File: src/rtl/uarch_pkg.sv
// Shared micro-architecture types and constants for the front end.
// Holds the fetch-pair payload and the default fetch buffer depth.
package uarch_pkg;

    localparam int unsigned CPU_ADDR_BITS   = 32;
    localparam int unsigned CPU_INST_BITS   = 32;
    localparam int unsigned FETCH_BUF_DEPTH = 4;

    // One fetch group: two consecutive slots that always travel together
    typedef struct packed {
        logic [CPU_ADDR_BITS-1:0] pc0;
        logic [CPU_ADDR_BITS-1:0] pc1;
        logic [CPU_INST_BITS-1:0] inst0;
        logic [CPU_INST_BITS-1:0] inst1;
    } fetch_pair_t;

endpackage

File: src/rtl/fetch_buffer_if.sv
// Fetch-to-decode handshake bundle for the fetch buffer.
// The master side is fetch/decode control; the slave side is the buffer.
interface fetch_buffer_if
    import uarch_pkg::*;
#(
    parameter int unsigned DEPTH = FETCH_BUF_DEPTH
);

    localparam int unsigned OCC_W = $clog2(DEPTH) + 1;

    logic                     flush;
    logic                     buf_rdy;
    logic                     fetch_val;
    logic [CPU_ADDR_BITS-1:0] fetch_pc0;
    logic [CPU_ADDR_BITS-1:0] fetch_pc1;
    logic [CPU_INST_BITS-1:0] fetch_inst0;
    logic [CPU_INST_BITS-1:0] fetch_inst1;
    logic                     decode_rdy;
    logic [CPU_ADDR_BITS-1:0] inst0_pc;
    logic [CPU_ADDR_BITS-1:0] inst1_pc;
    logic [CPU_INST_BITS-1:0] inst0;
    logic [CPU_INST_BITS-1:0] inst1;
    logic                     inst_val;
    logic [OCC_W-1:0]         occupancy;

    modport master (
        output flush,
        output fetch_val,
        output fetch_pc0,
        output fetch_pc1,
        output fetch_inst0,
        output fetch_inst1,
        output decode_rdy,
        input  buf_rdy,
        input  inst0_pc,
        input  inst1_pc,
        input  inst0,
        input  inst1,
        input  inst_val,
        input  occupancy
    );

    modport slave (
        input  flush,
        input  fetch_val,
        input  fetch_pc0,
        input  fetch_pc1,
        input  fetch_inst0,
        input  fetch_inst1,
        input  decode_rdy,
        output buf_rdy,
        output inst0_pc,
        output inst1_pc,
        output inst0,
        output inst1,
        output inst_val,
        output occupancy
    );

endinterface

File: src/rtl/fetch_buffer.sv
// Circular FIFO of instruction pairs between fetch and decode, zero-latency head read.
// Optional same-cycle empty-buffer bypass is enabled by defining FETCH_BUF_BYPASS_EN.
module fetch_buffer
    import uarch_pkg::*;
#(
    parameter int unsigned DEPTH = FETCH_BUF_DEPTH
) (
    input  logic          clk,
    input  logic          rst,
    fetch_buffer_if.slave bus
);

    localparam int unsigned IDX_W = $clog2(DEPTH);
    localparam int unsigned PTR_W = IDX_W + 1;

    logic [PTR_W-1:0] r_wptr;
    logic [PTR_W-1:0] r_rptr;
    fetch_pair_t      r_mem [DEPTH];

    logic        w_empty;
    logic        w_full;
    logic        w_push;
    logic        w_pop;
    logic        w_inst_val;
    logic        w_byp_take;
    fetch_pair_t w_fetch_pair;
    fetch_pair_t w_head_mem;
    fetch_pair_t w_head;

    // Pointer MSB is the wrap bit distinguishing full from empty
    assign w_empty = (r_wptr == r_rptr);
    assign w_full  = (r_wptr[IDX_W-1:0] == r_rptr[IDX_W-1:0]) &&
                     (r_wptr[IDX_W] != r_rptr[IDX_W]);

    assign w_fetch_pair.pc0   = bus.fetch_pc0;
    assign w_fetch_pair.pc1   = bus.fetch_pc1;
    assign w_fetch_pair.inst0 = bus.fetch_inst0;
    assign w_fetch_pair.inst1 = bus.fetch_inst1;

    assign w_head_mem = w_empty ? fetch_pair_t'('0) : r_mem[r_rptr[IDX_W-1:0]];

`ifdef FETCH_BUF_BYPASS_EN
    logic w_bypass;

    // An empty buffer forwards the incoming pair; if decode takes it, it is never stored
    assign w_bypass   = w_empty && bus.fetch_val && !bus.flush;
    assign w_byp_take = w_bypass && bus.decode_rdy;
    assign w_inst_val = !w_empty || w_bypass;
    assign w_head     = w_bypass ? w_fetch_pair : w_head_mem;
`else
    assign w_byp_take = 1'b0;
    assign w_inst_val = !w_empty;
    assign w_head     = w_head_mem;
`endif

    // Push is gated only by full, so a same-cycle pop never frees a slot early
    assign w_push = bus.fetch_val && !w_full && !bus.flush && !w_byp_take;
    assign w_pop  = !w_empty && bus.decode_rdy && !bus.flush;

    always_ff @(posedge clk) begin
        if (rst || bus.flush) begin
            r_wptr <= '0;
            r_rptr <= '0;
        end else begin
            if (w_push) begin
                r_wptr <= r_wptr + PTR_W'(1);
            end
            if (w_pop) begin
                r_rptr <= r_rptr + PTR_W'(1);
            end
        end
    end

    // Storage is intentionally not reset; pointers alone define validity
    always_ff @(posedge clk) begin
        if (w_push && !rst) begin
            r_mem[r_wptr[IDX_W-1:0]] <= w_fetch_pair;
        end
    end

    assign bus.buf_rdy   = !w_full;
    assign bus.inst_val  = w_inst_val;
    assign bus.inst0_pc  = w_head.pc0;
    assign bus.inst1_pc  = w_head.pc1;
    assign bus.inst0     = w_head.inst0;
    assign bus.inst1     = w_head.inst1;
    assign bus.occupancy = r_wptr - r_rptr;

endmodule
File: src/flat_wrapper.sv
// flat-port wrapper written by rule: the top's interface ports become plain ports
module fetch_buffer_flat import uarch_pkg::*;
#(
    parameter int unsigned DEPTH = FETCH_BUF_DEPTH
)
  (clk, rst, bus_flush, bus_fetch_val, bus_fetch_pc0, bus_fetch_pc1, bus_fetch_inst0, bus_fetch_inst1, bus_decode_rdy, bus_buf_rdy, bus_inst0_pc, bus_inst1_pc, bus_inst0, bus_inst1, bus_inst_val, bus_occupancy);
  fetch_buffer_if #(.DEPTH(DEPTH)) bus_i ();
  input  logic clk;
  input  logic rst;
  input wire logic [$bits(bus_i.flush)-1:0] bus_flush;
  input wire logic [$bits(bus_i.fetch_val)-1:0] bus_fetch_val;
  input wire logic [$bits(bus_i.fetch_pc0)-1:0] bus_fetch_pc0;
  input wire logic [$bits(bus_i.fetch_pc1)-1:0] bus_fetch_pc1;
  input wire logic [$bits(bus_i.fetch_inst0)-1:0] bus_fetch_inst0;
  input wire logic [$bits(bus_i.fetch_inst1)-1:0] bus_fetch_inst1;
  input wire logic [$bits(bus_i.decode_rdy)-1:0] bus_decode_rdy;
  output wire logic [$bits(bus_i.buf_rdy)-1:0] bus_buf_rdy;
  output wire logic [$bits(bus_i.inst0_pc)-1:0] bus_inst0_pc;
  output wire logic [$bits(bus_i.inst1_pc)-1:0] bus_inst1_pc;
  output wire logic [$bits(bus_i.inst0)-1:0] bus_inst0;
  output wire logic [$bits(bus_i.inst1)-1:0] bus_inst1;
  output wire logic [$bits(bus_i.inst_val)-1:0] bus_inst_val;
  output wire logic [$bits(bus_i.occupancy)-1:0] bus_occupancy;
  assign bus_i.flush = bus_flush;
  assign bus_i.fetch_val = bus_fetch_val;
  assign bus_i.fetch_pc0 = bus_fetch_pc0;
  assign bus_i.fetch_pc1 = bus_fetch_pc1;
  assign bus_i.fetch_inst0 = bus_fetch_inst0;
  assign bus_i.fetch_inst1 = bus_fetch_inst1;
  assign bus_i.decode_rdy = bus_decode_rdy;
  assign bus_buf_rdy = bus_i.buf_rdy;
  assign bus_inst0_pc = bus_i.inst0_pc;
  assign bus_inst1_pc = bus_i.inst1_pc;
  assign bus_inst0 = bus_i.inst0;
  assign bus_inst1 = bus_i.inst1;
  assign bus_inst_val = bus_i.inst_val;
  assign bus_occupancy = bus_i.occupancy;
  fetch_buffer #(.DEPTH(DEPTH)) u_core (.clk(clk), .rst(rst), .bus(bus_i));
endmodule
File: config.mk
export PLATFORM = ihp-sg13g2
export DESIGN_NAME = fetch_buffer_flat
export DESIGN_NICKNAME = d
export VERILOG_FILES = /design/src/rtl/uarch_pkg.sv /design/src/rtl/fetch_buffer_if.sv /design/src/rtl/fetch_buffer.sv /design/src/flat_wrapper.sv
export SDC_FILE = /design/constraint.sdc
export NUM_CORES = 1
export LEC_CHECK = 0
export ABC_AREA = 1
export BUFFER_PORTS_ARGS = -buffer_cell sg13g2_buf_2
export CAP_MARGIN = 25
export CELL_PAD_IN_SITES_DETAIL_PLACEMENT = 1
export CELL_PAD_IN_SITES_GLOBAL_PLACEMENT = 2
export CORE_UTILIZATION = 40
export CTS_CLUSTER_DIAMETER = 60
export DETAILED_ROUTE_END_ITERATION = 10
export MAX_ROUTING_LAYER = Metal4
export PLACE_DENSITY = 0.83
export SLEW_MARGIN = 20
export SYNTH_ARGS = -nofsm -noshare
export SYNTH_HDL_FRONTEND = slang
export SYNTH_SLANG_ARGS = --single-unit
File: constraint.sdc
create_clock -name clk -period 3.8 [get_ports clk]
set_clock_uncertainty 0.15 [all_clocks]
set_input_delay 0.19 -clock clk [delete_from_list [all_inputs] [get_ports clk]]
set_output_delay 0.19 -clock clk [all_outputs]
set_load 0.1 [all_outputs]
File: ihp-sg13g2_excerpts/config.mk
# Some lines of ihp-sg13g2/config.mk
# A value set with ?= is a default, which the design's own settings replace.
export DONT_USE_CELLS += \
sg13g2_lgcp_1 \
sg13g2_sighold \
sg13g2_slgcp_1 \
sg13g2_dfrbp_2
export IO_PLACER_V ?= Metal2
export IO_PLACER_H ?= Metal3
export MIN_ROUTING_LAYER    ?= Metal2
export MAX_ROUTING_LAYER    ?= Metal5
File: ihp-sg13g2_excerpts/tech.lef
# Some lines of ihp-sg13g2/lef/sg13g2_tech.lef
LAYER Metal2
  TYPE ROUTING ;
  DIRECTION VERTICAL ;
  PITCH 0.48 ;
  WIDTH 0.20 ;
END Metal2
LAYER Metal3
  TYPE ROUTING ;
  DIRECTION HORIZONTAL ;
  PITCH 0.42 ;
  WIDTH 0.20 ;
END Metal3
LAYER Metal4
  TYPE ROUTING ;
  DIRECTION VERTICAL ;
  PITCH 0.48 ;
  WIDTH 0.20 ;
END Metal4
LAYER Metal5
  TYPE ROUTING ;
  DIRECTION HORIZONTAL ;
  PITCH 0.42 ;
  WIDTH 0.20 ;
END Metal5
# Some lines of ihp-sg13g2/lef/sg13g2_stdcell.lef
SITE CoreSite
  CLASS CORE ;
  SIZE 0.48 BY 3.78 ;
END CoreSite
File: ihp-sg13g2_excerpts/setRC.tcl
# Some lines of ihp-sg13g2/setRC.tcl
# Resistance in kohm and capacitance in pF, per um of wire. Final timing uses extracted values instead.
set_layer_rc -layer Metal2 -resistance 2.53519E-03 -capacitance 1.69121E-04
set_layer_rc -layer Metal3 -resistance 1.54329E-03 -capacitance 1.82832E-04
set_layer_rc -layer Metal4 -resistance 6.31424E-04 -capacitance 1.66454E-04
set_layer_rc -layer Metal5 -resistance 6.84051E-04 -capacitance 8.57431E-05
set_wire_rc -signal -resistance 2.07259E-03 -capacitance 1.73072E-04
set_wire_rc -clock -resistance 2.48603E-03 -capacitance 1.44812E-04
File: ihp-sg13g2_excerpts/cells.lib
/* An excerpt, not the whole library; the values are those that the flow read. It holds, for a
   selection of cell families, the type with the most total area after synthesis of the first run.
   Some cells of the worst setup path after layout of the first run are included. Delay tables are
   given for some arcs of that path. Further tables are examples, with their first few index points
   only. Everything else is left out. */
/* ihp-sg13g2/lib/sg13g2_stdcell_typ_1p20V_25C.lib */
library (sg13g2_stdcell_typ_1p20V_25C) {
  delay_model : table_lookup;
  capacitive_load_unit (1,pf);
  leakage_power_unit : "1pW";
  time_unit : "1ns";
  voltage_unit : "1V";
  nom_temperature : 25;
  nom_voltage : 1.2;
  operating_conditions (sg13g2_stdcell_typ_1p20V_25C) {
    process : 1;
    temperature : 25;
    voltage : 1.2;
  }
  lu_table_template (TIMING_DELAY_7x7ds1) {
    variable_1 : input_net_transition;
    variable_2 : total_output_net_capacitance;
  }
  power_lut_template (passive_POWER_7x1ds1) {
    variable_1 : input_transition_time;
  }
  cell (sg13g2_a22oi_1) {
    area : 10.8486;
    cell_leakage_power : 138.865;
    pin (Y) {
      direction : "output";
      function : "!((A1*A2)+(B1*B2))";
      max_capacitance : 0.3;
    }
    pin (A1) {
      direction : "input";
      capacitance : 0.00310361;
    }
    pin (A2) {
      direction : "input";
      capacitance : 0.00309569;
    }
    pin (B1) {
      direction : "input";
      capacitance : 0.00303787;
    }
    pin (B2) {
      direction : "input";
      capacitance : 0.00301539;
    }
  }
  cell (sg13g2_buf_16) {
    area : 45.36;
    cell_leakage_power : 1385.39;
    pin (X) {
      direction : "output";
      function : "A";
      max_capacitance : 4.8;
    }
    pin (A) {
      direction : "input";
      capacitance : 0.0170499;
    }
  }
  cell (sg13g2_buf_2) {
    area : 9.072;
    pin (X) {
      direction : "output";
      function : "A";
      max_capacitance : 0.6;
      timing () {
        related_pin : "A";
        timing_sense : positive_unate;
        timing_type : combinational;
        cell_fall (TIMING_DELAY_7x7ds1) {
          index_1 ("0.0186, 0.0966, 0.174, 0.3294, 0.6408, 1.263, 2.5074");
          index_2 ("0.001, 0.0468, 0.078, 0.1296, 0.216, 0.36, 0.6");
          values ( \
            "0.0610477, 0.122568, 0.157706, 0.215185, 0.311077, 0.470558, 0.736255", \
            "0.0973287, 0.160149, 0.195372, 0.252816, 0.348678, 0.508213, 0.773823", \
            "0.121182, 0.185907, 0.221283, 0.278717, 0.374545, 0.533945, 0.799671", \
            "0.154834, 0.224317, 0.259635, 0.317004, 0.4127, 0.572011, 0.837483", \
            "0.200369, 0.278554, 0.314848, 0.371552, 0.466412, 0.625818, 0.890958", \
            "0.25536, 0.348347, 0.386094, 0.442896, 0.537948, 0.696205, 0.961124", \
            "0.323575, 0.436744, 0.478766, 0.539276, 0.635419, 0.794093, 1.05872" \
          );
        }
      }
    }
    pin (A) {
      direction : "input";
      capacitance : 0.00261926;
    }
  }
  cell (sg13g2_dfrbpq_1) {
    area : 48.9888;
    cell_leakage_power : 510.516;
    pin (Q) {
      direction : "output";
      function : "IQ";
      max_capacitance : 0.3;
      timing () {
        related_pin : "CLK";
        timing_sense : non_unate;
        timing_type : rising_edge;
        cell_rise (TIMING_DELAY_7x7ds1) {
          index_1 ("0.0186, 0.0966, 0.174, 0.3294, 0.6408, 1.263, 2.5074");
          index_2 ("0.001, 0.0234, 0.039, 0.0648, 0.108, 0.18, 0.3");
          values ( \
            "0.156312, 0.221556, 0.264872, 0.336742, 0.456284, 0.655461, 0.98727", \
            "0.193883, 0.259702, 0.303134, 0.374646, 0.494267, 0.693571, 1.02603", \
            "0.219552, 0.28525, 0.328671, 0.400172, 0.519756, 0.718981, 1.05283", \
            "0.258003, 0.323679, 0.367198, 0.438686, 0.558207, 0.75734, 1.0894", \
            "0.313349, 0.378983, 0.422406, 0.494019, 0.613563, 0.812697, 1.14462", \
            "0.389671, 0.455303, 0.498808, 0.570266, 0.689911, 0.889149, 1.22102", \
            "0.492522, 0.55849, 0.601935, 0.673454, 0.793027, 0.992345, 1.32417" \
          );
        }
      }
    }
    pin (CLK) {
      direction : "input";
      capacitance : 0.00276968;
      internal_power () {
        rise_power (passive_POWER_7x1ds1) {
          index_1 ("0.0186, 0.0966, 0.174");
          values ( \
            "0.0110468, 0.0106605, 0.0106869" \
          );
        }
      }
    }
    pin (D) {
      direction : "input";
      capacitance : 0.00141962;
    }
    pin (RESET_B) {
      direction : "input";
      capacitance : 0.00508666;
    }
    ff (IQ,IQN) {
      clear : "RESET_B'";
      clocked_on : "CLK";
      next_state : "D";
    }
  }
  cell (sg13g2_mux2_1) {
    area : 18.144;
    cell_leakage_power : 246.339;
    pin (X) {
      direction : "output";
      function : "(!S*A0)+(S*A1)";
      max_capacitance : 0.3;
    }
    pin (A0) {
      direction : "input";
      capacitance : 0.00278055;
    }
    pin (A1) {
      direction : "input";
      capacitance : 0.00288461;
    }
    pin (S) {
      direction : "input";
      capacitance : 0.00505031;
    }
  }
  cell (sg13g2_nand2_2) {
    area : 10.8864;
    cell_leakage_power : 160.595;
    pin (Y) {
      direction : "output";
      function : "!(A*B)";
      max_capacitance : 0.6;
    }
    pin (A) {
      direction : "input";
      capacitance : 0.00559162;
    }
    pin (B) {
      direction : "input";
      capacitance : 0.00571313;
    }
  }
}
Yosys cells after proc, flatten, opt, wreduce, memory -nomap -nowiden
Memories as Yosys holds them, arrays and structs flattened. A register that Yosys moved wholly into a read port is not among the register bits.
Cells that the tools add are included.
{"block": "totals", "reg_bits": 6, "memories": 1, "inputBits": 133, "elab_cells": 25, "mem_bits_rw": 512, "output_inout_bits": 133}
{"memory": "u_core.r_mem", "depth": 4, "word_bits": 128, "rd": 1, "rd_clocked_by_memory_dff": 1, "write_ports": 1, "line_no": "fetch_buffer.sv:18", "rtl": "fetch_pair_t r_mem [DEPTH];"}
{"block": "classes", "eq_ne": 3, "muxes": 5, "addsub": 3, "n_reduce_logical": 11}
{"op": "$mux 128", "n": 1}
{"op": "$add 3x1->3 const B", "n": 2}
{"op": "$logic_and 1x1->1", "n": 6}
{"op": "$logic_not 1->1", "n": 4}
{"op": "$mux 2", "n": 2}
{"op": "$eq 3x3->1", "n": 1}
{"op": "$sub 3x3->3", "n": 1}
{"op": "$eq 2x2->1", "n": 1}
{"op": "$mux 1", "n": 2}
{"op": "$logic_or 1x1->1", "n": 1}
{"op": "$ne 1x1->1", "n": 1}

Longest topological paths before layout
Gate-level depths: netlist of the first run.
{"block": "logic_depth", "depth_word": 8, "ltp_mapped": 10, "depth_no_buf": 7}

Least setup slack after synthesis of the first run
OpenSTA, ideal clock, no wires.
{"block": "synth_path", "kind": "register to output", "startpoint": "reg u_core.r_wptr[1]", "endpoint": "out bus_inst0_pc[11]", "required_time_ps": 3460, "t_arrival_ps": 1433, "slack_ps": 2027, "stages_incl_launch_ff": 9, "path_buffers": 4, "path_cell_list": "dfrbpq_1 buf_16 xnor2_1 nand2_2 nor2_1 buf_2 buf_8 buf_2 nor2_1"}
{"block": "synth_between", "elab_chain_len": 2}
{"item": "from (decl)", "line_no": "fetch_buffer.sv:16", "rtl": "logic [PTR_W-1:0] r_wptr;"}
{"item": "from (signal assigned)", "line_no": "fetch_buffer.sv:66", "rtl": "r_wptr <= r_wptr + PTR_W'(1);"}
{"item": "$eq 3x3->1", "line_no": "fetch_buffer.sv:31", "rtl": "assign w_empty = (r_wptr == r_rptr);"}
{"item": "$mux 128", "line_no": "fetch_buffer.sv:40", "rtl": "assign w_head_mem = w_empty ? fetch_pair_t'('0) : r_mem[r_rptr[IDX_W-1:0]];"}
{"item": "to (decl)", "line_no": "flat_wrapper.sv:18", "rtl": "output wire logic [$bits(bus_i.inst0_pc)-1:0] bus_inst0_pc;"}
Every way passes these cells.

Use of the excerpt's cells after synthesis of the first run
{"lib_cell": "dfrbpq_1", "n": 520, "total_area_um2": 25474.2}
{"lib_cell": "nand2_2", "n": 822, "total_area_um2": 8948.6}
{"lib_cell": "buf_16", "n": 62, "total_area_um2": 2812.3}
{"lib_cell": "mux2_1", "n": 128, "total_area_um2": 2322.4}
{"lib_cell": "a22oi_1", "n": 128, "total_area_um2": 1388.6}
{"lib_cell": "buf_2", "n": 26, "total_area_um2": 235.9}
{"lib_cell": "types not in the excerpt (20)", "n": 1467, "total_area_um2": 12464.9}
{"lib_cell": "total", "n": 3153, "total_area_um2": 53647.0}

Cell delays on the worst setup path of the routed design of the first run
With extracted wires. A load is pins plus wire; the timer also models wire resistance, so a delay can differ from the table's value at that load.
{"block": "layout_launch", "kind": "register to output", "launch_clock_arrival_ns": 0.3428}
{"lib_cell": "dfrbpq_1", "pins": "CLK -> Q", "edge_in_out": "rise -> rise", "wire_delay_in_ns": 0.0000, "in_slew_ns": 0.0244, "fanout": 7, "output_load_pF": 0.0403, "cell_delay_ns": 0.2708}
{"lib_cell": "buf_1", "pins": "A -> X", "edge_in_out": "rise -> rise", "wire_delay_in_ns": 0.0010, "in_slew_ns": 0.1685, "fanout": 7, "output_load_pF": 0.0467, "cell_delay_ns": 0.2334}
{"lib_cell": "buf_1", "pins": "A -> X", "edge_in_out": "rise -> rise", "wire_delay_in_ns": 0.0018, "in_slew_ns": 0.1954, "fanout": 7, "output_load_pF": 0.0494, "cell_delay_ns": 0.2468}
{"lib_cell": "buf_1", "pins": "A -> X", "edge_in_out": "rise -> rise", "wire_delay_in_ns": 0.0016, "in_slew_ns": 0.2063, "fanout": 8, "output_load_pF": 0.0480, "cell_delay_ns": 0.2456}
{"lib_cell": "buf_1", "pins": "A -> X", "edge_in_out": "rise -> rise", "wire_delay_in_ns": 0.0009, "in_slew_ns": 0.2007, "fanout": 8, "output_load_pF": 0.0518, "cell_delay_ns": 0.2547}
{"lib_cell": "buf_1", "pins": "A -> X", "edge_in_out": "rise -> rise", "wire_delay_in_ns": 0.0014, "in_slew_ns": 0.2158, "fanout": 8, "output_load_pF": 0.0453, "cell_delay_ns": 0.2399}
{"lib_cell": "mux2_1", "pins": "S -> X", "edge_in_out": "rise -> fall", "wire_delay_in_ns": 0.0013, "in_slew_ns": 0.1901, "fanout": 1, "output_load_pF": 0.0035, "cell_delay_ns": 0.2038}
{"lib_cell": "a22oi_1", "pins": "B2 -> Y", "edge_in_out": "fall -> rise", "wire_delay_in_ns": 0.0000, "in_slew_ns": 0.0367, "fanout": 1, "output_load_pF": 0.0132, "cell_delay_ns": 0.1285}
{"lib_cell": "nor2_1", "pins": "B -> Y", "edge_in_out": "rise -> fall", "wire_delay_in_ns": 0.0003, "in_slew_ns": 0.1575, "fanout": 1, "output_load_pF": 0.0032, "cell_delay_ns": 0.0614}
{"lib_cell": "buf_2", "pins": "A -> X", "edge_in_out": "fall -> fall", "wire_delay_in_ns": 0.0000, "in_slew_ns": 0.0418, "fanout": 1, "output_load_pF": 0.1035, "cell_delay_ns": 0.1957}
{"block": "layout_capture", "t_arrival_ns": 2.4335, "required_time_ns": 3.4600, "slack_ns": 1.0265}

==> flow_summary.json, run 1 <==
{
  "run_status": "finished with violations",
  "violations": "fanout limit",
  "synth_largest_area_cell": "dfrbpq_1",
  "path_max_fanout": 8,
  "timing.rr.start": "u_core.r_wptr[1]",
  "drv_fanout": 1,
  "synth-seq-cells": 520,
  "cts.sinks": 520,
  "drt-total-wl_mm": 123,
  "grt.total_usage_pct": 13.6,
  "synth_area_per_cell_um2": 17.0,
  "first_pass_iters": 4,
  "overflow": 0,
  "switching_power_w": 0.00331,
  "grtUsagemetal3_pct": 16.4,
  "syn_area_mm2": 0.0537,
  "hold_slack_ns": 0.138,
  "die_y_um": 401,
  "cts_tree": "built",
  "yosysUniqueCellTypes": 26,
  "yosys_most_used_dff": "dfrbpq_1",
  "pwr-share-seq_pct": 50.1,
  "power.density_mw_per_mm2": 258,
  "numPortBuffers": 265,
  "htreeDepth": 4,
  "coreArea_mm2": 0.133,
  "instances_no_fill": 4366,
  "grt_pass1_wl_mm": 188,
  "worstHoldPathType": "reg -> reg",
  "fin_setup_tns_ns": 0,
  "min_from": "u_core.r_mem[0][110]",
  "r2r_cells": 8,
  "arrival_ns": 2.43,
  "vias_per_cell": 5.33,
  "top_usage_layer": "Metal2",
  "max_freq_ghz": 0.361,
  "place_congestion": 0.629,
  "dp_cells": 4065,
  "synth_top_area_share_pct": 47.5,
  "layout_setup_ws_ns": 1.03,
  "nets": 4433,
  "synthTopCellsByArea": "dfrbpq_1, nand2_2, nand3_1, buf_16, mux2_1",
  "grt_start_max_net_pins": 17,
  "tightest_slew_ns": 0.624,
  "peakVddDrop_mv": 6.60,
  "fin_crit_sh_pct": 73.0,
  "required_ns": 3.46,
  "ys_top_cells_by_count": "nand2_2, dfrbpq_1, nand3_1, nand2_1, inv_1",
  "r2r_slack_ns": 1.42,
  "setup_viol": 0,
  "drv_slew": 0,
  "drc": 0,
  "worstSetupPathType": "reg -> out",
  "pwr-share-comb_pct": 10.1,
  "die_area_mm2": 0.161,
  "numCtsBuffers": 102,
  "ant_nets": 0,
  "whs_path_depth": 2,
  "grt.metal2_usage_pct": 23.8,
  "cts-root-buf": "buf_16",
  "leakage_nw": 4240,
  "syn_inst": 3153,
  "dieWidth_um": 401,
  "pwr-share-clk_pct": 39.8,
  "rsz0062_at_grt": "no",
  "end_kind": "primary output",
  "dp_slack_ns": 1.33,
  "drtIter0Drc": 895,
  "finalCoreUtilization_pct": 49.6,
  "wire_per_inst_um": 28.2,
  "antenna_found_initial": 0,
  "dr_total_vias": 23300,
  "use_metal4_pct": 0.0390,
  "hold_viol": 0,
  "slew_headroom_pct": 75.1,
  "clockBufferDepth": 3,
  "pin_count": 266,
  "r2r_end": "u_core.r_mem[1][36]",
  "hpwl_mm": 93.7,
  "fin_crit_ns": 2.77,
  "clk_latency_ns": 0.34,
  "grt_pass1_vias": 26100,
  "ys_seq_area_share_pct": 47.5,
  "initial_core_util_pct": 40.4,
  "worstSetupStartpointType": "flip-flop",
  "antenna_cells": 0,
  "p_sw_share_pct": 19.5,
  "drv_cap": 0,
  "drive_gt1_share_pct": 29.1,
  "p_int_w": 0.0137,
  "ys_warn_count": 1,
  "tapCellCount": 0,
  "area_delta_synth_final_pct": 22.7,
  "min_to": "u_core.r_mem[0][110]",
  "synth_most_common_cell": "nand2_2",
  "fp-row-count": 96,
  "clk_pin_slew_worst_paths_ns": 0.02
}
==> cells by family after synthesis <==
group | synth area share (%)
AND/OR/NAND/NOR | 32.5
XOR/XNOR | 0.216
multiplexers | 4.33
AO/OA/AOI/OAI | 4.85
buffers and inverters | 10.6
flip-flops | 47.5
other | 0.0135
==> registers in the layout, indices dropped and copies added (netlist names), named ones only <==
signal,cells
u_core.r_mem,512
u_core.r_rptr,3
u_core.r_wptr,3
==> critical path: stages (launching register included) <==
cell and delay (ns):
dfrbpq_1 0.27, buf_1 0.23, buf_1 0.25, buf_1 0.25, buf_1 0.25, buf_1 0.24, mux2_1 0.20, a22oi_1 0.13
nor2_1 0.06, buf_2 0.20
==> per-stage QoR <==
stage,power [W],cell area (um2)
2_1_floorplan,0.00977,57400
3_3_place_gp,0.0102,57800
3_5_place_dp,0.0102,57800
4_1_cts,0.0170,65800
5_1_grt,0.0175,65800
6_report,0.0170,65800
==> how the worst max path moves through the flow <==
stage                                   to  cells after the start        startpoint  slack (ns)
after floorplan           bus_inst0_pc[11]                      8  u_core.r_wptr[1]        2.03
after global placement       bus_inst0[27]                      9         flip-flop        1.37
after detailed placement  bus_inst1_pc[13]                      9         flip-flop        1.33
after CTS                 bus_inst1_pc[22]                      9         flip-flop        0.88
after global routing      bus_inst1_pc[22]                      9         flip-flop        0.75
final                        bus_inst0[27]                      9         flip-flop        1.03
==> power groups by stage <==
stage | Sequential, W | Combinational, W | Clock (W)
finish | 0.00851 | 0.00172 | 0.00676
global route | 0.00855 | 0.00190 | 0.00703
CTS | 0.00851 | 0.00173 | 0.00681
detailed placement | 0.00856 | 0.00163 | 0
global placement | 0.00855 | 0.00161 | 0
floorplan | 0.00849 | 0.00128 | 0
==> final cells by class <==
class	count	area [um2]
timing repair buffer	791	7470
multi-input combinational	2226	22500
sequential	520	25500
inverter	139	760
fill	8980	66900
clock inverter	42	328
tie	520	3770
clock buffer	128	5500
==> placed cells by master, fill, tap and decap left out, types with 6 or more instances in the layout <==
cell type	count
dfrbpq_1	520
dlygate4sd3_1	131
nor2b_1	6
buf_16	114
inv_4	12
a22oi_1	128
xnor2_1	7
tiehi	520
nand2_2	822
nand2_1	214
nand3_1	514
inv_2	21
inv_1	148
mux2_1	128
buf_1	374
nand2b_1	128
buf_2	284
nor2_1	136
buf_8	15
a21oi_1	133
==> what timing repair did <==
action                     in CTS  in global routing
setup endpoints to repair       0                  0
setup buffers                   0                  0
hold buffers                  131                  0
resized for setup               0                  0
hold endpoints to repair      520                  0
==> routing by layer <==
metal	part of all wire, %	vias up	routed length, um
Metal5	0	-	0
Metal4	0.96	0	1180
Metal3	45	179	55400
Metal2	54	10500	66600
Metal1	-	12600	-
Power figures use the tool's default switching activity.
==> run 2, diff against run 1 <==
- CORE_UTILIZATION: 40 -> 37
- PLACE_DENSITY: 0.83 -> 0.81
- clock period: 3.8 -> 2.4 ns (I/O delays scaled with it)
==> run 2 against run 1 <==
Against the previous run: the flow still finishes with violations (fanout limit); routed wire length is 2.2% higher; power grew 62%; non-clock buffer count grew 28; critical path depth fell by 3; combinational power is 76% higher; design area up 6.8%; sequential power increased by 59%; die area up 7.4%; worst hold slack worse by 0.058 ns; sequential share of layout area down 2.5 points.
==> flow_summary.json, run 2 (synthesis results as in run 1) <==
{
  "run_status": "finished with violations",
  "violations": "fanout limit",
  "clockBufferDepth": 3,
  "hold_viol": 0,
  "dieWidth_um": 416,
  "crit_chain": "buf_2 -> buf_1 -> buf_1 -> a22oi_1 -> nor2_1 -> buf_16",
  "min_from": "bus_fetch_val",
  "whs_path_depth": 6,
  "htreeDepth": 4,
  "path_max_fanout": 8,
  "rsz0062_at_grt": "no",
  "antenna_found_initial": 0,
  "numCtsBuffers": 106,
  "worstSetupPathType": "reg -> out",
  "required_ns": 2.13,
  "numPortBuffers": 265,
  "coreArea_mm2": 0.144,
  "ant_nets": 0,
  "cts.sinks": 520,
  "layout_commonest_cell": "nand2_2",
  "fin_setup_tns_ns": 0,
  "drive_gt1_share_pct": 30.6,
  "vias_per_cell": 5.34,
  "die_area_mm2": 0.173,
  "pwr-share-clk_pct": 40.2,
  "worstHoldPathType": "in -> reg",
  "clk_pin_slew_worst_paths_ns": 0.02,
  "drv_slew": 0,
  "pin_count": 266,
  "dr_total_vias": 23500,
  "pwr-share-comb_pct": 11.0,
  "hold_slack_ns": 0.0798,
  "peakVddDrop_mv": 19.7,
  "p_sw_share_pct": 19.3,
  "timing.rr.start": "u_core.r_wptr[1]",
  "drv_cap": 0,
  "critPathMaxStageDelay_ns": 0.43,
  "final_cell_mix": "nand2_2, tiehi, dfrbpq_1",
  "power.total_w": 0.0276,
  "place_congestion": 0.616,
  "cp_slowest_cell": "dfrbpq_1",
  "max_freq_ghz": 0.463,
  "hpwl_mm": 95.2,
  "fin_crit_ns": 2.16,
  "cts-root-buf": "buf_16",
  "cp_num_buf_inv": 4,
  "die_y_um": 416,
  "tightest_slew_ns": 0.797,
  "leakage_nw": 4790,
  "min_to": "u_core.r_mem[1][5]",
  "grt_start_max_net_pins": 17,
  "r2r_end": "u_core.r_mem[0][90]",
  "overflow": 0,
  "tapCellCount": 0,
  "wire_per_inst_um": 28.6,
  "largest_register_ffs": 512,
  "path_common_cell": "buf_1",
  "cpLargestDelayFamily": "buffers and inverters",
  "antenna_cells": 0,
  "setup_viol": 0,
  "area_delta_synth_final_pct": 31.0,
  "grt.total_usage_pct": 12.9,
  "initial_core_util_pct": 37.3,
  "cts_tree": "built",
  "power.density_mw_per_mm2": 392,
  "drt-total-wl_mm": 126,
  "slew_headroom_pct": 68.2,
  "nets": 4465,
  "drtIter0Drc": 920,
  "r2r_slack_ns": 0.26,
  "end_kind": "primary output",
  "p_int_w": 0.0222,
  "fp-row-count": 100,
  "fin_crit_sh_pct": 89.9,
  "grt_pass1_vias": 26600,
  "worstSetupStartpointType": "flip-flop",
  "arrival_ns": 1.89,
  "grt_pass1_wl_mm": 192,
  "switching_power_w": 0.00534,
  "pwr-share-seq_pct": 48.8,
  "drv_fanout": 1,
  "r2r_cells": 7,
  "drc": 0,
  "clk_latency_ns": 0.34,
  "first_pass_iters": 5
}
==> run 2: cell types whose count changed in the layout (fill, tap and decap cells not counted) <==
cell	previous run	this run
buf_1	374	332
buf_16	114	213
inv_1	148	150
inv_4	12	5
dfrbpq_1	520	519
buf_4	1	20
buf_2	284	220
buf_8	15	44
inv_2	21	18
dfrbpq_2	0	1
==> run 2: power by group through the flow <==
| stage | combinational [W] | sequential, W | clock (W) |
|---|---|---|---|
| 6_report | 0.00303 | 0.0135 | 0.0111 |
| 5_1_grt | 0.00330 | 0.0135 | 0.0116 |
| 4_1_cts | 0.00304 | 0.0135 | 0.0112 |
| 3_5_place_dp | 0.00288 | 0.0136 | 0 |
| 3_3_place_gp | 0.00283 | 0.0135 | 0 |
| 2_1_floorplan | 0.00203 | 0.0134 | 0 |
==> run 2: worst min-delay path, delay by kind of cell <==
kind                   cells  cell delay [ns]
and+or+nand+nor            4             0.25
buffers and inverters      2             0.16
==> run 2: repair_timing <==
item,in CTS,in global routing
resized for setup,0,3
endpoints found under the hold margin,520,0
hold buffers,131,0
setup endpoints to repair,0,128
setup buffers,0,2
==> run 2: layout make-up <==
cell class | count | area (um2)
clock buffer | 141 | 5790
tie | 520 | 3770
sequential | 520 | 25500
inverter | 139 | 760
multi-input combinational | 2226 | 22500
fill | 9517 | 73400
timing repair buffer | 819 | 11700
clock inverter | 34 | 241
==> run 2: stage by stage <==
stage	cell area (um2)	setup WS (ns)	utilization, %	cells
6_report	70300	0.242	48.9	4399
5_1_grt	70300	0.0135	48.9	4399
4_1_cts	70300	0.0625	48.9	4397
3_5_place_dp	62100	0.0466	43.2	4091
3_3_place_gp	62100	0.172	43.2	4091
2_1_floorplan	57400	0.670	-	3672
==> run 2: how the worst max path moves through the flow <==
| stage | cells after the start | start | endpoint |
|---|---|---|---|
| after detailed placement | 7 | u_core.r_wptr[1] | u_core.r_mem[3][72] |
| final | 6 | flip-flop | bus_inst1[18] |
| after CTS | 7 | u_core.r_wptr[1] | u_core.r_mem[3][72] |
| after global routing | 6 | flip-flop | bus_inst1[18] |
| after floorplan | 6 | u_core.r_wptr[1] | flip-flop |
| after global placement | 7 | u_core.r_wptr[1] | u_core.r_mem[3][69] |
==> run 2: per-layer routing <==
| layer | routed length (um) | track usage (%) |
|---|---|---|
| Metal5 | 0 | - |
| Metal3 | 55400 | 15.2 |
| Metal2 | 69800 | 23.1 |
| Metal4 | 687 | 0.00723 |
